## config.mk

```make
export PLATFORM = ihp-sg13g2
export DESIGN_NAME = acog_sum_pipe
export DESIGN_NICKNAME = d
export VERILOG_FILES = /design/src/rtl/acog_alu_pkg.sv /design/src/rtl/acog_addsub_core.sv /design/src/rtl/acog_sum_pipe.sv
export SDC_FILE = /design/constraint.sdc
export NUM_CORES = 1
export LEC_CHECK = 0
export BUFFER_PORTS_ARGS = -buffer_cell sg13g2_buf_2
export CAP_MARGIN = 0
export CORE_MARGIN = 22
export CORE_UTILIZATION = 55
export DETAILED_ROUTE_END_ITERATION = 7
export PLACE_DENSITY = 0.75
export SLEW_MARGIN = 0
export SYNTH_ARGS = -nofsm -noshare
export SYNTH_HDL_FRONTEND = slang
export SYNTH_SLANG_ARGS = --single-unit
export TNS_END_PERCENT = 5
```

## constraint.sdc

```tcl
create_clock -name clk_in -period 2.6 [get_ports clk_in]
set_input_delay 0.26 -clock clk_in [delete_from_list [all_inputs] [get_ports clk_in]]
set_output_delay 0.26 -clock clk_in [all_outputs]
set_load 0.05 [all_outputs]
```

## src/rtl/acog_alu_pkg.sv

```systemverilog
// Shared definitions for the cog ALU add/sub pipeline: opcode encoding,
// flag-kind classification and elaboration-time parameter checks.
package acog_alu_pkg;

  localparam int OPCODE_W = 4;

  typedef logic [OPCODE_W-1:0] opcode_t;

  localparam opcode_t OP_ADD    = 4'd0;
  localparam opcode_t OP_SUB    = 4'd1;
  localparam opcode_t OP_ADDABS = 4'd2;
  localparam opcode_t OP_SUBABS = 4'd3;
  localparam opcode_t OP_SUMC   = 4'd4;
  localparam opcode_t OP_SUMNC  = 4'd5;
  localparam opcode_t OP_SUMZ   = 4'd6;
  localparam opcode_t OP_SUMNZ  = 4'd7;
  localparam opcode_t OP_ADDX   = 4'd8;
  localparam opcode_t OP_SUBX   = 4'd9;
  localparam opcode_t OP_ADDSX  = 4'd10;
  localparam opcode_t OP_SUBSX  = 4'd11;

  // What the new C flag means for a given opcode.
  typedef enum logic [1:0] {
    FK_CARRY,   // unsigned carry out of the adder
    FK_BORROW,  // unsigned borrow, i.e. inverted carry
    FK_OVF,     // signed overflow
    FK_PASS     // reserved opcode: flags pass through
  } flag_kind_t;

  function automatic flag_kind_t flag_kind(opcode_t op);
    flag_kind_t kind;
    case (op)
      OP_ADD, OP_ADDABS, OP_ADDX:                  kind = FK_CARRY;
      OP_SUB, OP_SUBABS, OP_SUBX:                  kind = FK_BORROW;
      OP_SUMC, OP_SUMNC, OP_SUMZ, OP_SUMNZ,
      OP_ADDSX, OP_SUBSX:                          kind = FK_OVF;
      default:                                     kind = FK_PASS;
    endcase
    return kind;
  endfunction

  // Only one- and two-stage pipelines are implemented.
  function automatic bit stages_ok(int stages);
    return (stages == 1) || (stages == 2);
  endfunction

endpackage

```

## src/rtl/acog_addsub_core.sv

```systemverilog
// Combinational datapath of the add/sub unit, split into two halves so the
// top level can place a register between them:
//   select half: picks the adder addend (S, -S, |S|, ~S), carry-in and the
//                sign of the effective addend used for overflow detection;
//   adder half : one W+1-bit adder plus C/Z/illegal flag generation.
module acog_addsub_core
  import acog_alu_pkg::*;
#(
  parameter int W = 32
) (
  // select half
  input  opcode_t        sel_opcode,
  input  logic [W-1:0]   sel_s,
  input  logic           sel_flag_c,
  input  logic           sel_flag_z,
  output logic [W-1:0]   sel_addend,
  output logic           sel_cin,
  output logic           sel_eff_msb,
  // adder half
  input  opcode_t        add_opcode,
  input  logic [W-1:0]   add_d,
  input  logic [W-1:0]   add_addend,
  input  logic           add_cin,
  input  logic           add_eff_msb,
  input  logic           add_flag_c,
  input  logic           add_flag_z,
  output logic [W-1:0]   q,
  output logic           flag_c,
  output logic           flag_z,
  output logic           illegal
);

  logic [W-1:0] neg_s;
  logic [W-1:0] abs_s;
  logic         sum_sub;

  // -S wraps mod 2^W, so |most-negative| is the most-negative value itself.
  assign neg_s = (~sel_s) + {{(W-1){1'b0}}, 1'b1};
  assign abs_s = sel_s[W-1] ? neg_s : sel_s;

  // SUM* ops subtract when their condition flag selects the D-S form.
  assign sum_sub = ((sel_opcode == OP_SUMC)  &  sel_flag_c) |
                   ((sel_opcode == OP_SUMNC) & ~sel_flag_c) |
                   ((sel_opcode == OP_SUMZ)  &  sel_flag_z) |
                   ((sel_opcode == OP_SUMNZ) & ~sel_flag_z);

  // Addend / carry-in selection; subtraction is D + ~S + 1 (or + ~C).
  always_comb begin
    // NOTE: defaults first so every path assigns every output and no latch is inferred.
    sel_addend  = sel_s;
    sel_cin     = 1'b0;
    sel_eff_msb = sel_s[W-1];
    case (sel_opcode)
      OP_ADD: ;
      OP_SUB, OP_SUBABS: begin
        sel_addend  = (sel_opcode == OP_SUB) ? ~sel_s : ~abs_s;
        sel_cin     = 1'b1;
        sel_eff_msb = 1'b0;
      end
      OP_ADDABS: begin
        sel_addend  = abs_s;
        sel_eff_msb = abs_s[W-1];
      end
      OP_SUMC, OP_SUMNC, OP_SUMZ, OP_SUMNZ: begin
        if (sum_sub) begin
          sel_addend  = ~sel_s;
          sel_cin     = 1'b1;
          sel_eff_msb = neg_s[W-1];
        end
      end
      OP_ADDX, OP_ADDSX: begin
        sel_cin = sel_flag_c;
      end
      OP_SUBX, OP_SUBSX: begin
        sel_addend  = ~sel_s;
        sel_cin     = ~sel_flag_c;
        sel_eff_msb = ~sel_s[W-1];
      end
      default: begin
        sel_addend  = '0;
        sel_eff_msb = 1'b0;
      end
    endcase
  end

  logic [W:0]   sum;
  logic [W-1:0] result;
  logic         carry;
  logic         ovf;
  flag_kind_t   kind;

  assign sum    = {1'b0, add_d} + {1'b0, add_addend} + {{W{1'b0}}, add_cin};
  assign result = sum[W-1:0];
  assign carry  = sum[W];
  // Overflow: D has the sign of the effective addend and the result does not.
  assign ovf    = (add_d[W-1] == add_eff_msb) & (result[W-1] != add_d[W-1]);
  assign kind   = flag_kind(add_opcode);

  // Result and flag generation; extended ops chain Z across words.
  always_comb begin
    q       = result;
    flag_c  = carry;
    flag_z  = ~|result;
    illegal = 1'b0;
    if (add_opcode >= OP_ADDX) flag_z = add_flag_z & ~|result;
    case (kind)
      FK_CARRY:  flag_c = carry;
      FK_BORROW: flag_c = ~carry;
      FK_OVF:    flag_c = ovf;
      default: begin
        q       = add_d;
        flag_c  = add_flag_c;
        flag_z  = add_flag_z;
        illegal = 1'b1;
      end
    endcase
  end

endmodule

```

## src/rtl/acog_sum_pipe.sv

```systemverilog
// Pipelined add/sub unit for the cog ALU. Operands enter through a
// valid/ready handshake, results leave through another; an opaque tag rides
// along so writeback can route each result. STAGES=2 registers the selected
// addend before the adder, STAGES=1 does everything in a single stage.
module acog_sum_pipe
  import acog_alu_pkg::*;
#(
  parameter int W      = 32,
  parameter int STAGES = 2,
  parameter int TAG_W  = 9
) (
  input  logic             clk_in,
  input  logic             reset_n_in,
  input  logic             in_valid_in,
  output logic             in_ready_o,
  input  opcode_t          opcode_in,
  input  logic [W-1:0]     d_in,
  input  logic [W-1:0]     s_in,
  input  logic             flag_c_in,
  input  logic             flag_z_in,
  input  logic [TAG_W-1:0] tag_in,
  output logic             out_valid_o,
  input  logic             out_ready_in,
  output logic [W-1:0]     q_o,
  output logic             flag_c_o,
  output logic             flag_z_o,
  output logic [TAG_W-1:0] tag_o,
  output logic             illegal_o
);

  if (!stages_ok(STAGES)) begin : g_bad_stages
    $error("acog_sum_pipe: STAGES must be 1 or 2");
  end
  if (W < 8) begin : g_bad_width
    $error("acog_sum_pipe: W must be at least 8");
  end

  // Inputs of the adder half, either straight from the ports or from stage 1.
  opcode_t          a_opcode;
  logic [W-1:0]     a_d;
  logic [W-1:0]     a_addend;
  logic             a_cin;
  logic             a_eff_msb;
  logic             a_flag_c;
  logic             a_flag_z;
  logic [TAG_W-1:0] a_tag;
  logic             a_valid;

  logic [W-1:0]     sel_addend;
  logic             sel_cin;
  logic             sel_eff_msb;
  logic [W-1:0]     core_q;
  logic             core_c;
  logic             core_z;
  logic             core_ill;

  // Output register loads when empty or when its result leaves this cycle.
  logic out_load;
  assign out_load = ~out_valid_o | out_ready_in;

  acog_addsub_core #(.W(W)) u_core (
    .sel_opcode  (opcode_in),
    .sel_s       (s_in),
    .sel_flag_c  (flag_c_in),
    .sel_flag_z  (flag_z_in),
    .sel_addend  (sel_addend),
    .sel_cin     (sel_cin),
    .sel_eff_msb (sel_eff_msb),
    .add_opcode  (a_opcode),
    .add_d       (a_d),
    .add_addend  (a_addend),
    .add_cin     (a_cin),
    .add_eff_msb (a_eff_msb),
    .add_flag_c  (a_flag_c),
    .add_flag_z  (a_flag_z),
    .q           (core_q),
    .flag_c      (core_c),
    .flag_z      (core_z),
    .illegal     (core_ill)
  );

  if (STAGES == 2) begin : g_two_stage
    logic             s1_valid;
    opcode_t          s1_opcode;
    logic [W-1:0]     s1_d;
    logic [W-1:0]     s1_addend;
    logic             s1_cin;
    logic             s1_eff_msb;
    logic             s1_flag_c;
    logic             s1_flag_z;
    logic [TAG_W-1:0] s1_tag;

    // Stage 1 is free when empty or when its content moves on this cycle.
    assign in_ready_o = ~s1_valid | out_load;

    // Stage 1: capture opcode, D, selected addend and carry-in.
    always_ff @(posedge clk_in or negedge reset_n_in) begin
      if (!reset_n_in) begin
        // NOTE: datapath registers are reset too so nothing reads X after reset.
        s1_valid   <= 1'b0;
        s1_opcode  <= OP_ADD;
        s1_d       <= '0;
        s1_addend  <= '0;
        s1_cin     <= 1'b0;
        s1_eff_msb <= 1'b0;
        s1_flag_c  <= 1'b0;
        s1_flag_z  <= 1'b0;
        s1_tag     <= '0;
      end else begin
        // NOTE: non-blocking assignments so every register samples pre-edge values.
        if (in_ready_o) s1_valid <= in_valid_in;
        if (in_valid_in && in_ready_o) begin
          s1_opcode  <= opcode_in;
          s1_d       <= d_in;
          s1_addend  <= sel_addend;
          s1_cin     <= sel_cin;
          s1_eff_msb <= sel_eff_msb;
          s1_flag_c  <= flag_c_in;
          s1_flag_z  <= flag_z_in;
          s1_tag     <= tag_in;
        end
      end
    end

    assign a_valid   = s1_valid;
    assign a_opcode  = s1_opcode;
    assign a_d       = s1_d;
    assign a_addend  = s1_addend;
    assign a_cin     = s1_cin;
    assign a_eff_msb = s1_eff_msb;
    assign a_flag_c  = s1_flag_c;
    assign a_flag_z  = s1_flag_z;
    assign a_tag     = s1_tag;
  end else begin : g_one_stage
    assign in_ready_o = out_load;
    assign a_valid    = in_valid_in;
    assign a_opcode   = opcode_in;
    assign a_d        = d_in;
    assign a_addend   = sel_addend;
    assign a_cin      = sel_cin;
    assign a_eff_msb  = sel_eff_msb;
    assign a_flag_c   = flag_c_in;
    assign a_flag_z   = flag_z_in;
    assign a_tag      = tag_in;
  end

  // Output stage: results are held unchanged while the consumer stalls.
  always_ff @(posedge clk_in or negedge reset_n_in) begin
    if (!reset_n_in) begin
      out_valid_o <= 1'b0;
      q_o         <= '0;
      flag_c_o    <= 1'b0;
      flag_z_o    <= 1'b0;
      tag_o       <= '0;
      illegal_o   <= 1'b0;
    end else if (out_load) begin
      out_valid_o <= a_valid;
      if (a_valid) begin
        q_o       <= core_q;
        flag_c_o  <= core_c;
        flag_z_o  <= core_z;
        tag_o     <= a_tag;
        illegal_o <= core_ill;
      end
    end
  end

endmodule

```

### Word-level counts from Yosys, hierarchy flattened

Memory sizes are Yosys's and may differ from the RTL's.
Index checks and enable logic that the tools add are counted.

| storage, ports and cells | value |
|---|---|
| register bits | 127 |
| ROM bits | 32 |
| output and inout port bits | 46 |
| word-level logic and storage cells | 79 |
| memories kept | 1 |

| cells by class | value |
|---|---|
| add/sub/neg operators | 3 |
| order comparisons | 1 |
| equality and inequality tests | 15 |
| muxes and demuxes | 13 |
| bitwise gates (word level) | 19 |
| reduce and logical (&&, ||, !) cells | 12 |

Memory list:

| name | words | bits a word | rd ports | clocked after Yosys merged registers in | write ports | line | text |
|---|---|---|---|---|---|---|---|
| (no name shown) | 16 | 2 | 1 | 0 | 0 | acog_alu_pkg.sv:32 | `case (op)` |

Operator list:

| operator | count |
|---|---|
| $pmux W32 S5 | 1 |
| $mux W32 | 4 |
| $not A32 Y32 | 2 |
| $add A32 B32 Y33 | 1 |
| $add A33 B1 Y33 | 1 |
| $add A32 B1 Y32 const B | 1 |
| $reduce_or A32 Y1 | 1 |
| $eq A4 B3 Y1 const B | 4 |
| $eq A4 B4 Y1 const B | 4 |
| $eq A4 B2 Y1 const B | 2 |
| $pmux W1 S4 | 2 |
| $and A1 B1 Y1 | 6 |
| $not A1 Y1 | 6 |
| $reduce_or A2 Y1 | 3 |
| $reduce_or A3 Y1 | 2 |
| $mux W1 | 5 |
| $or A1 B1 Y1 | 5 |
| $eq A4 B1 Y1 const B | 1 |
| $ge A4 B4 Y1 const B | 1 |
| $logic_not A4 Y1 | 1 |
| $reduce_or A4 Y1 | 1 |
| $pmux W1 S3 | 1 |
| $eq A2 B1 Y1 const B | 1 |
| $eq A2 B2 Y1 const B | 1 |
| other kinds (6) | 6 |

### Logic depth before layout (Yosys ltp)

Gate-level depths: netlist (run 1).

| logic depth | value |
|---|---|
| depth after elaboration | 7 |
| gate-level depth with buffers | 16 |

### Hierarchy

A second synthesis (run 1) with hierarchy kept.

| unflattened totals | value |
|---|---|
| cells, all modules | 1093 |
| area, all modules | 17330.5 µm² |

Modules (own cells, without submodules):

| module | instances | cells an instance | area an instance (µm²) | sequential area each (µm²) |
|---|---|---|---|---|
| acog_sum_pipe | 1 | 272 | 9066.6 | 6221.6 |
| acog_addsub_core | 1 | 821 | 8263.9 | 0.0 |

### Worst setup path before layout (run 1)

No wires, ideal clock.

| timing path | value |
|---|---|
| path type | in2reg |
| start | input port s_in[0] |
| end | register g_two_stage.s1_addend[27] (netlist: a_addend[27]) |
| library setup time | 0.119 ns |
| arrival time | 1.944 ns |
| required time | 2.481 ns |
| slack | 0.537 ns |
| stages on the path | 15 |
| path buffers | 3 |
| cell sequence | buf_4 -> or3_1 -> buf_4 -> nor4_2 -> nand4_1 -> nor4_2 -> nand3b_1 -> buf_4 -> nand2b_2 -> o21ai_1 -> xor2_1 -> nor2_1 -> a21oi_1 -> a21oi_1 -> a21o_1 |

| on the way | value |
|---|---|
| cells in the longest elaborated chain, start to end | 6 |

Ends and longest elaborated chain:

| item | line | text |
|---|---|---|
| from (decl) | acog_sum_pipe.sv:18 | `input logic [W-1:0] s_in,` |
| $not A32 Y32 * | acog_addsub_core.sv:38 | `assign neg_s = (~sel_s) + {{(W-1){1'b0}}, 1'b1};` |
| $add A32 B1 Y32 * | acog_addsub_core.sv:38 |  |
| $mux W32 * | acog_addsub_core.sv:39 | `assign abs_s = sel_s[W-1] ? neg_s : sel_s;` |
| $not A32 Y32 | acog_addsub_core.sv:56 | `sel_addend = (sel_opcode == OP_SUB) ? ~sel_s : ~abs_s;` |
| $mux W32 | acog_addsub_core.sv:56 |  |
| $pmux W32 S5 * | acog_addsub_core.sv:53 | `case (sel_opcode)` |
| to (signal assigned) | acog_sum_pipe.sv:115 | `s1_addend <= sel_addend;` |
| to (decl) | acog_sum_pipe.sv:86 | `logic [W-1:0] s1_addend;` |

Mark *: on every way between the ends. The rest lies on a longest branch, timed or not.
A chain may end at the register's enable or synchronous reset.

### Worst setup path after layout (run 1)

| timing path | value |
|---|---|
| start | register g_two_stage.s1_addend[0] (netlist: a_addend[0]) |
| end | register flag_z_o |

| on the way | value |
|---|---|
| cells in the longest elaborated chain, start to end | 7 |

Ends and longest elaborated chain:

| item | line | text |
|---|---|---|
| $add A32 B32 Y33 * | acog_addsub_core.sv:92 | `assign sum = {1'b0, add_d} + {1'b0, add_addend} + {{W{1'b0}}, add_cin};` |
| $add A33 B1 Y33 * | acog_addsub_core.sv:92 |  |
| $reduce_or A32 Y1 * | acog_addsub_core.sv:103, acog_addsub_core.sv:105 |  |
| $logic_not A1 Y1 * | acog_addsub_core.sv:103, acog_addsub_core.sv:105 |  |
| $and A1 B1 Y1 | acog_addsub_core.sv:105 | `if (add_opcode >= OP_ADDX) flag_z = add_flag_z & ~\|result;` |
| $mux W1 * | acog_addsub_core.sv:105 |  |
| $mux W1 * | acog_addsub_core.sv:106 | `case (kind)` |
| to (signal assigned) | acog_sum_pipe.sv:161 | `flag_z_o <= core_z;` |
| to (decl) | acog_sum_pipe.sv:26 | `output logic flag_z_o,` |

Marked as above.

==> run_results.csv, run 1 <==
group,metric,value,unit
run_status,status,"finished with violations",
run_status,violations,"fanout limit",
sta,tightestPinTransition,0.359,ns
floorplanning,initial_core_util,0.553,
pwr,swShare,0.301,
synth,synth_simple_gate_area_frac,0.255,
sta,slew_headroom,0.857,
sta,hold_slack,0.0533,ns
cells_and_area,antenna_cells,0,
global_route,grt_first_pass_wirelength,59100,um
sta,min_period,2.36,ns
place,dp_hpwl,30200,um
sta,drv_fanout,1,
pwr,p_int,6050,uW
setup_path,critical_path_class,"reg2reg",
min_path,whs_endpoint,"a_d[11]$_DFFE_PN0P_",
detailed_routing,vias,9229,
place,gp_congestion,0.517,
setup_path,crit_buf_inv,0,
detailed_routing,avgRoutedWirePerCell,26.7,um
place,placedCellCount,1366,
synth,synthCells,1262,
synth,synthFlopType,"dfrbpq_1",
setup_path,end_kind,"register",
synth,ys_ff_latch,127,
synth,synth-compound-area-share,0.173,
synth,synth_commonest_cells,"o21ai_1, nand2_1, dfrbpq_1, nor2_1, buf_1",
setup_path,rr_startpoint,"a_addend[0]$_DFFE_PN0P_",
synth,synth.area.top_cells,"dfrbpq_1, o21ai_1, mux2_1",
sta,finalCritPeriodShare,0.908,
synth,synth-xor-area-share,0.0788,
clock_network,clock_path_buffers,3,
clock_network,clk_pin_slew,0.03,ns
detailed_routing,route.detailed.drc,0,
pwr,p_clk_frac,0.296,
sta,hold_violations,0,
pwr,peakVddDrop,0.00817,V
min_path,hold_class,"in2reg",
setup_path,slowest_delay,0.30,ns
synth,synth_top_area_frac,0.356,
synth,synth_cell_type_count,32,
setup_path,rr_worst_depth,12,
pwr,seqPwrFrac,0.407,
floorplanning,dieArea,0.0494,mm^2
floorplanning,die_h,222,um
detailed_routing,drt-pass1-iter-count,5,
floorplanning,rows,47,
sta,rsz0062_at_grt,"no",
clock_network,cts_sinks,127,
setup_path,startpoint_type,"register",
pwr,combPwrFrac,0.297,
pwr,power.density,432,mW/mm^2
min_path,holdPathStages,3,
sta,clock_skew,0.0272,ns
sta,setup_viol,0,
setup_path,crit_arrival,2.63,ns
clock_network,clock-root-buffer,"buf_8",
synth,ys_seq_area_frac,0.356,
synth,synth.most_common_cell,"o21ai_1",
cells_and_area,fin_cells,1426,
synth,synthMuxAreaShare,0.0685,
detailed_routing,drt-total-wl,38000,um
global_route,antenna_found_initial,0,
setup_path,cp_max_fo,6,
cells_and_area,final_nets,1510,
min_path,worstHoldStart,"d_in[11]",
global_route,track_usage,0.102,
clock_network,clk_latency,0.39,ns
pwr,netSwitchingPower,2610,uW
floorplanning,core_area,0.0316,mm^2
run,cap_violations,0,
synth,synth_comb_area_leader,"simple AND/OR/NAND/NOR gates",
setup_path,critPathLaunch,"a_addend[0]$_DFFE_PN0P_",
cells_and_area,drive_gt1_frac,0.132,
setup_path,path_cells,"or2_1 -> a21o_1 -> a221oi_1 -> nor3_1 -> or4_1 -> a21oi_1 -> or3_1 -> nand4_1 -> nor4_1 -> nand4_1 -> or4_1 -> nand2_1",
global_route,gr-total-overflow,0,
setup_path,reg2reg_setup_slack,0.24,ns
detailed_routing,drtIter0Drc,536,
setup_path,cp_top_family,"simple AND/OR/NAND/NOR gates",
pwr,power.leakage,0.842,uW
synth,syn_area,0.0175,mm^2
clock_network,cts_tree,"done",
synth,postSynthAreaPerCell,13.9,um^2
synth,syn_nets,1345,
setup_path,slowest_stage,"a221oi_1",
cells_and_area,area_growth,14.6,%
floorplanning,io_pins,129,
floorplanning,die_w,222,um
synth,yosys.area.top_type,"dfrbpq_1",
clock_network,cts_made_buffers,49,
detailed_routing,ant_nets,0,
sta,fin_tns_setup,0,ns
global_route,first_global_vias,9137,
setup_path,r2r_end,"flag_z_o$_DFFE_PN0P_",
setup_path,required,2.87,ns
detailed_routing,via_per_inst,6.47,
clock_network,htree_levels,5,
sta,slew_violations,0,
global_route,grt_max_degree,17,
place,portBuffers,128,
synth,yosysWarnings,1,
floorplanning,taps,0,
sta,fmax,424,MHz
-- per-layer routing --
layer   routed length, um  global-route usage  share of wire
Metal5                 30                   0        0.00079
Metal3              17000               0.161           0.45
Metal4               1420             0.00118          0.037
Metal2              19600               0.259           0.51
-- metrics by stage --
stage	setup WS, ns	cell area, um^2	power, uW	utilization
after floorplan	0.537	17500	5400	-
after global placement	0.249	18400	6030	0.582
after detailed placement	0.152	18400	6080	0.582
after CTS	0.237	19900	8660	0.629
after global routing	0.0576	20100	9060	0.634
final	0.239	20100	8660	0.634
-- power by group through the flow --
stage	registers, uW	logic, uW	clock network, uW
2_1_floorplan	3810	1590	0
3_3_place_gp	3520	2510	0
5_1_grt	3570	2810	2670
6_report	3530	2580	2560
4_1_cts	3530	2560	2570
3_5_place_dp	3540	2540	0
-- sequential cells by signal, summed over array words and instances, names as in the netlist, 4 cells and up --
register  flops
a_opcode      4
a_tag         9
q_o          32
a_addend     32
tag_o         9
a_d          32
-- worst max-delay path by stage --
stage | to | slack [ns] | cells after the start
floorplan | a_addend[27]$_DFFE_PN0P_ | 0.54 | 15
global placement | a_addend[30]$_DFFE_PN0P_ | 0.25 | 13
detailed placement | a_addend[30]$_DFFE_PN0P_ | 0.15 | 13
CTS | flag_z_o$_DFFE_PN0P_ | 0.24 | 12
global route | flag_z_o$_DFFE_PN0P_ | 0.06 | 13
finish | flag_z_o$_DFFE_PN0P_ | 0.24 | 12
-- final cells by class --
cell class / instances / area [um^2]
fillers: 1701 / 11600
flip-flops and latches: 127 / 6220
clock buffers: 49 / 1500
repair buffers: 245 / 2100
multi-input cells: 976 / 10100
inverters: 28 / 152
clock inverters: 1 / 5.44
-- repair_timing --
item                                   4_1_cts  5_1_grt
hold buffers                                 0        8
endpoints found under the hold margin        0        8
setup buffers                                0        2
setup endpoints to repair                    0        1
gates resized for setup                      0        0
-- cell usage in the layout, fill, tap and decap left out, types with 5 or more instances in the layout --
cell type      synthesis  layout
nand2b_1              34      34
nand3b_1              10      10
nor4_1                13      13
a221oi_1              13      13
and2_1                28      28
o21ai_1              140     140
nand3_1               34      34
nor2b_1               20      20
dfrbpq_1             127     127
nor3_1                44      44
buf_2                 17     131
buf_1                104     105
xor2_1                28      28
buf_16                 0      16
or2_1                 21      21
or4_1                  5       5
mux2_1                66      66
xnor2_1               67      67
buf_8                  0      34
dlygate4sd3_1          0       8
inv_1                 28      29
nand2_1              133     133
a21o_1                41      41
a22oi_1               14      14
and4_1                 9       9
nor2_1               115     115
a21oi_1               98      98
and3_1                12      12
nand4_1               17      17
or3_1                  7       7
-- tightest hold or removal path, cell delays in order --
cell     delay [ns]
buf_2          0.06
nand2_1        0.03
o21ai_1        0.04
-- logic make-up (layout without fill, tap and decap cells) --
| logic type | Yosys count | count (layout) |
|---|---|---|
| and+or+nand+nor | 509 | 509 |
| buffers and inverters | 159 | 323 |
| xor gates and xnor gates | 95 | 95 |
| AOI/OAI and AO/OA | 306 | 306 |
| DFF | 127 | 127 |
| muxes | 66 | 66 |
(Power assumes the default switching activity.)
==> run 2: changes to the inputs <==
--- a/config.mk
+++ b/config.mk
@@ -8,9 +8,9 @@
 export BUFFER_PORTS_ARGS = -buffer_cell sg13g2_buf_2
 export CAP_MARGIN = 0
 export CORE_MARGIN = 22
-export CORE_UTILIZATION = 55
+export CORE_UTILIZATION = 40
 export DETAILED_ROUTE_END_ITERATION = 7
-export PLACE_DENSITY = 0.75
+export PLACE_DENSITY = 0.57
 export SLEW_MARGIN = 0
 export SYNTH_ARGS = -nofsm -noshare
 export SYNTH_HDL_FRONTEND = slang
==> run_results.csv, run 2 (synthesized netlist as in run 1, its figures left out) <==
group,metric,value,unit
pwr,seqPwrFrac,0.401,
clock_network,cts_made_buffers,49,
floorplanning,taps,0,
clock_network,clk_latency,0.38,ns
setup_path,critical_path_class,"reg2reg",
cells_and_area,area_growth,15.4,%
cells_and_area,final_common_cell,"o21ai_1",
global_route,track_usage,0.0830,
sta,min_period,2.45,ns
global_route,antenna_found_initial,0,
place,portBuffers,128,
setup_path,slowest_delay,0.37,ns
cells_and_area,drive_gt1_frac,0.132,
min_path,hold_class,"in2reg",
detailed_routing,drt-pass1-iter-count,5,
sta,drv_fanout,1,
cells_and_area,fin_cells,1449,
sta,rsz0062_at_grt,"no",
cells_and_area,antenna_cells,0,
setup_path,cp_max_fo,6,
place,dp_hpwl,32900,um
global_route,grt_max_degree,17,
clock_network,cts_tree,"done",
detailed_routing,wl_metal2,20800,um
pwr,p_int,6070,uW
place,gp_congestion,0.530,
detailed_routing,vias,9123,
sta,clock_skew,0.0204,ns
pwr,power.leakage,1.56,uW
pwr,power.density,431,mW/mm^2
global_route,first_global_vias,9278,
pwr,swShare,0.303,
cells_and_area,final_nets,1533,
sta,fmax,409,MHz
place,placedCellCount,1393,
clock_network,clk_pin_slew,0.03,ns
run_status,violations,"fanout limit",
detailed_routing,via_per_inst,6.30,
setup_path,startpoint_type,"register",
detailed_routing,avgRoutedWirePerCell,28.3,um
detailed_routing,wl_metal3,19200,um
floorplanning,initial_core_util,0.403,
floorplanning,core_area,0.0434,mm^2
detailed_routing,route.metal4.wl,939,um
clock_network,htree_levels,5,
cells_and_area,layout_common_cells,"o21ai_1, nand2_1, buf_2, buf_1, dfrbpq_1",
setup_path,slowest_stage,"nand4_1",
detailed_routing,ant_nets,0,
sta,slew_violations,0,
global_route,gr-total-overflow,0,
run_status,status,"finished with violations",
floorplanning,die_h,253,um
sta,fin_tns_setup,0,ns
sta,slew_headroom,0.832,
setup_path,crit_arrival,2.71,ns
global_route,grt_first_pass_wirelength,62200,um
clock_network,cts_sinks,127,
floorplanning,rows,55,
clock_network,clock_path_buffers,3,
pwr,peakVddDrop,0.0171,V
setup_path,path_cells,"or2_1 -> a21o_1 -> nand3_1 -> nand4_1 -> buf_4 -> nand3_1 -> nand4_1 -> nor4_1 -> buf_1 -> nand4_1 -> nor4_1 -> nand4_1 -> or4_1 -> nand2_1",
pwr,netSwitchingPower,2640,uW
sta,setup_viol,0,
floorplanning,io_pins,129,
pwr,p_clk_frac,0.296,
cells_and_area,final_util,0.465,
run,cap_violations,0,
floorplanning,dieArea,0.0641,mm^2
cells_and_area,nFillCells,2677,
setup_path,end_kind,"register",
detailed_routing,route.detailed.drc,0,
clock_network,clock-root-buffer,"buf_8",
setup_path,reg2reg_setup_slack,0.15,ns
detailed_routing,drtIter0Drc,406,
sta,hold_violations,0,
floorplanning,die_w,253,um
sta,tightestPinTransition,0.421,ns
pwr,combPwrFrac,0.302,
detailed_routing,drt-total-wl,40900,um
sta,finalCritPeriodShare,0.940,
setup_path,required,2.87,ns
setup_path,path_common_cell,"nand4_1",
-- run 2: worst paths after layout --
path	from	end	cells past startpoint
setup / recovery	a_d[0]$_DFFE_PN0P_	flag_z_o$_DFFE_PN0P_	14
hold / removal	d_in[11]	a_d[11]$_DFFE_PN0P_	3
setup reg to reg	a_d[0]$_DFFE_PN0P_	flag_z_o$_DFFE_PN0P_	14
hold reg to reg	q_o[5]$_DFFE_PN0P_	q_o[5]$_DFFE_PN0P_	2
max in group asynchronous	reset_n_in	a_flag_z$_DFFE_PN0P_	4
min in group asynchronous	reset_n_in	a_d[7]$_DFFE_PN0P_	2
-- run 2: critical path: cells and delay by family (launching register included) --
kind	cells	cell delay (ns)
AOI/OAI and AO/OA	1	0.16
buffers and inverters	2	0.33
DFF	1	0.22
and+or+nand+nor	11	1.64
-- run 2: power by group through the flow --
| stage | clock network, uW | logic [uW] | registers, uW |
|---|---|---|---|
| CTS | 2610 | 2640 | 3500 |
| global placement | 0 | 2620 | 3510 |
| finish | 2580 | 2630 | 3490 |
| floorplan | 0 | 1590 | 3810 |
| global route | 2720 | 2870 | 3540 |
| detailed placement | 0 | 2630 | 3520 |
-- run 2: layout make-up --
cell class / instances / area, um^2 / share of cell area
Clock buffer: 49 / 1500 / 0.0745
Timing Repair Buffer: 268 / 2240 / 0.111
Multi-Input combinational cell: 976 / 10100 / 0.499
Sequential cell: 127 / 6220 / 0.308
Clock inverter: 1 / 5.44 / 0.000270
Inverter: 28 / 152 / 0.00755
-- run 2: per-layer routing --
layer	up-vias	share of wire	track usage
Metal1	4784	-	-
Metal2	4166	0.51	0.197
Metal3	169	0.47	0.140
Metal4	4	0.023	0
Metal5	-	0.0015	0.000374
-- run 2: timing repair --
item | CTS | global route
hold buffers | 0 | 4
endpoints found under the setup margin | 0 | 1
resized for setup | 0 | 0
setup buffers | 0 | 2
endpoints found under the hold margin | 0 | 4
-- run 2: stage by stage --
stage / total power, uW / instance area (um^2) / hold WS (ns) / setup WS, ns
after global routing: 9130 / 20200 / 0.00123 / 0.0204
after floorplan: 5400 / 17500 / 0.270 / 0.537
after detailed placement: 6140 / 18600 / 0.277 / 0.137
after global placement: 6130 / 18600 / 0.270 / 0.164
after CTS: 8750 / 20100 / 0.0262 / 0.148
final: 8710 / 20200 / 0.0493 / 0.155
==> run 3: changes to the inputs <==
--- a/config.mk
+++ b/config.mk
@@ -8,9 +8,9 @@
 export BUFFER_PORTS_ARGS = -buffer_cell sg13g2_buf_2
 export CAP_MARGIN = 0
 export CORE_MARGIN = 22
-export CORE_UTILIZATION = 40
+export CORE_UTILIZATION = 30
 export DETAILED_ROUTE_END_ITERATION = 7
-export PLACE_DENSITY = 0.57
+export PLACE_DENSITY = 0.53
 export SLEW_MARGIN = 0
 export SYNTH_ARGS = -nofsm -noshare
 export SYNTH_HDL_FRONTEND = slang
==> run_results.csv, run 3 (synthesized netlist as in run 1, its figures left out) <==
group,metric,value,unit
pwr,power.density,429,mW/mm^2
min_path,whs_endpoint,"a_d[15]$_DFFE_PN0P_",
floorplanning,taps,0,
clock_network,htree_levels,5,
place,dp_slack,0.155,ns
detailed_routing,wl_metal3,21300,um
cells_and_area,multi_input_area,0.0101,mm^2
sta,finalCritPeriodShare,0.906,
setup_path,reg2reg_setup_slack,0.25,ns
cells_and_area,drive_gt1_frac,0.129,
cells_and_area,antenna_cells,0,
pwr,power.leakage,2.41,uW
min_path,worstHoldStart,"d_in[15]",
detailed_routing,drtIter0Drc,414,
cells_and_area,seqCellArea,0.00622,mm^2
run_status,violations,"fanout limit",
detailed_routing,via_per_inst,6.36,
global_route,track_usage,0.0707,
sta,slew_headroom,0.866,
clock_network,cts_made_buffers,49,
sta,setup_viol,0,
clock_network,cts_tree,"done",
cells_and_area,final_nets,1554,
floorplanning,io_pins,129,
clock_network,clk_latency,0.39,ns
global_route,first_global_vias,9496,
sta,fin_tns_setup,0,ns
floorplanning,die_w,285,um
setup_path,rr_startpoint,"a_d[0]$_DFFE_PN0P_",
clock_network,cts_sinks,127,
cells_and_area,final_common_cell,"buf_1",
run,cap_violations,0,
detailed_routing,vias,9343,
detailed_routing,route.metal4.wl,1010,um
setup_path,critical_path_class,"reg2reg",
floorplanning,die_h,285,um
floorplanning,dieArea,0.0815,mm^2
cells_and_area,final_area,0.0205,mm^2
setup_path,crit_arrival,2.62,ns
sta,finalWorstSetupSlack,0.245,ns
detailed_routing,avgRoutedWirePerCell,30.1,um
sta,tightestPinTransition,0.336,ns
global_route,grt_max_degree,17,
cells_and_area,layout_common_cells,"buf_1, o21ai_1, nand2_1, buf_2, dfrbpq_1",
setup_path,cp_max_fo,6,
run_status,status,"finished with violations",
place,gp_congestion,0.516,
global_route,grt_first_pass_wirelength,66200,um
sta,rsz0062_at_grt,"no",
min_path,hold_class,"in2reg",
clock_network,clk_pin_slew,0.03,ns
place,portBuffers,128,
detailed_routing,route.detailed.drc,0,
setup_path,required,2.86,ns
sta,drv_fanout,1,
place,dp_hpwl,35700,um
floorplanning,initial_core_util,0.305,
cells_and_area,nFillCells,3776,
cells_and_area,area_growth,17.0,%
clock_network,clock-root-buffer,"buf_8",
setup_path,r2r_end,"flag_z_o$_DFFE_PN0P_",
pwr,peakVddDrop,0.00587,V
detailed_routing,wl_metal2,21800,um
pwr,power,8790,uW
sta,min_period,2.35,ns
sta,fmax,425,MHz
setup_path,startpoint_type,"register",
sta,clock_skew,0.0293,ns
detailed_routing,drt-total-wl,44200,um
setup_path,rr_worst_depth,15,
sta,slew_violations,0,
min_path,holdPathStages,3,
clock_network,clock_path_buffers,3,
setup_path,end_kind,"register",
detailed_routing,drt-pass1-iter-count,4,
place,placed_area,0.0187,mm^2
floorplanning,core_area,0.0574,mm^2
sta,hold_violations,0,
floorplanning,rows,63,
detailed_routing,ant_nets,0,
global_route,antenna_found_initial,0,
global_route,gr-total-overflow,0,
-- run 3: changes by cell type in the layout (fill, tap and decap cells not counted) --
cell / before / now
nor4_1: 13 / 12
dlygate4sd3_1: 4 / 16
buf_1: 129 / 141
nand2_2: 0 / 1
nand2_1: 133 / 132
buf_4: 2 / 0
buf_8: 33 / 34
buf_2: 133 / 131
nor4_2: 3 / 4
-- run 3: final cells by class --
class	count	area share
multi-input cells	976	0.493
flip-flops and latches	127	0.304
repair buffers	289	0.122
clock buffers	49	0.0735
inverters	28	0.00745
clock inverters	1	0.000266
-- run 3: how the worst max path moves through the flow --
stage,startpoint,to
2_1_floorplan,s_in[0],a_addend[27]$_DFFE_PN0P_
3_3_place_gp,s_in[0],a_addend[18]$_DFFE_PN0P_
3_5_place_dp,s_in[0],a_addend[18]$_DFFE_PN0P_
4_1_cts,a_d[16]$_DFFE_PN0P_,flag_z_o$_DFFE_PN0P_
5_1_grt,a_d[16]$_DFFE_PN0P_,flag_z_o$_DFFE_PN0P_
6_report,a_d[0]$_DFFE_PN0P_,flag_z_o$_DFFE_PN0P_
-- run 3: report_power, final --
group	switching (uW)	internal (uW)	total, uW
logic	1670	1030	2700
clock network	772	1820	2600
registers	255	3240	3490
-- run 3: through the flow --
step            util  cells  hold WS [ns]
2_1_floorplan      -   1262         0.270
3_3_place_gp   0.325   1403         0.273
3_5_place_dp   0.325   1403         0.275
4_1_cts        0.352   1453        0.0231
5_1_grt        0.357   1470      0.000667
6_report       0.357   1470        0.0550
-- run 3: per-layer routing --
| metal | global-route usage | part of all wire |
|---|---|---|
| Metal5 | 0 | 0 |
| Metal4 | 0.000319 | 0.023 |
| Metal2 | 0.163 | 0.49 |
| Metal3 | 0.123 | 0.48 |
-- run 3: repair_timing --
action / 4_1_cts / 5_1_grt
endpoints found under the setup margin: 0 / 2
gates resized for setup: 0 / 2
hold endpoints to repair: 0 / 16
setup buffers: 0 / 1
hold buffers: 0 / 16
-- run 3: worst max-delay path, stage by stage (launching register included) --
cell,delay [ns]
dfrbpq_1,0.22
or2_1,0.15
a21o_1,0.16
a221oi_1,0.16
buf_1,0.14
nor3_1,0.06
buf_1,0.12
nor4_2,0.16
buf_1,0.15
a21o_1,0.16
a22oi_1,0.10
or4_2,0.26
xnor2_1,0.09
nand4_1,0.12
or4_1,0.17
nand2_1,0.04
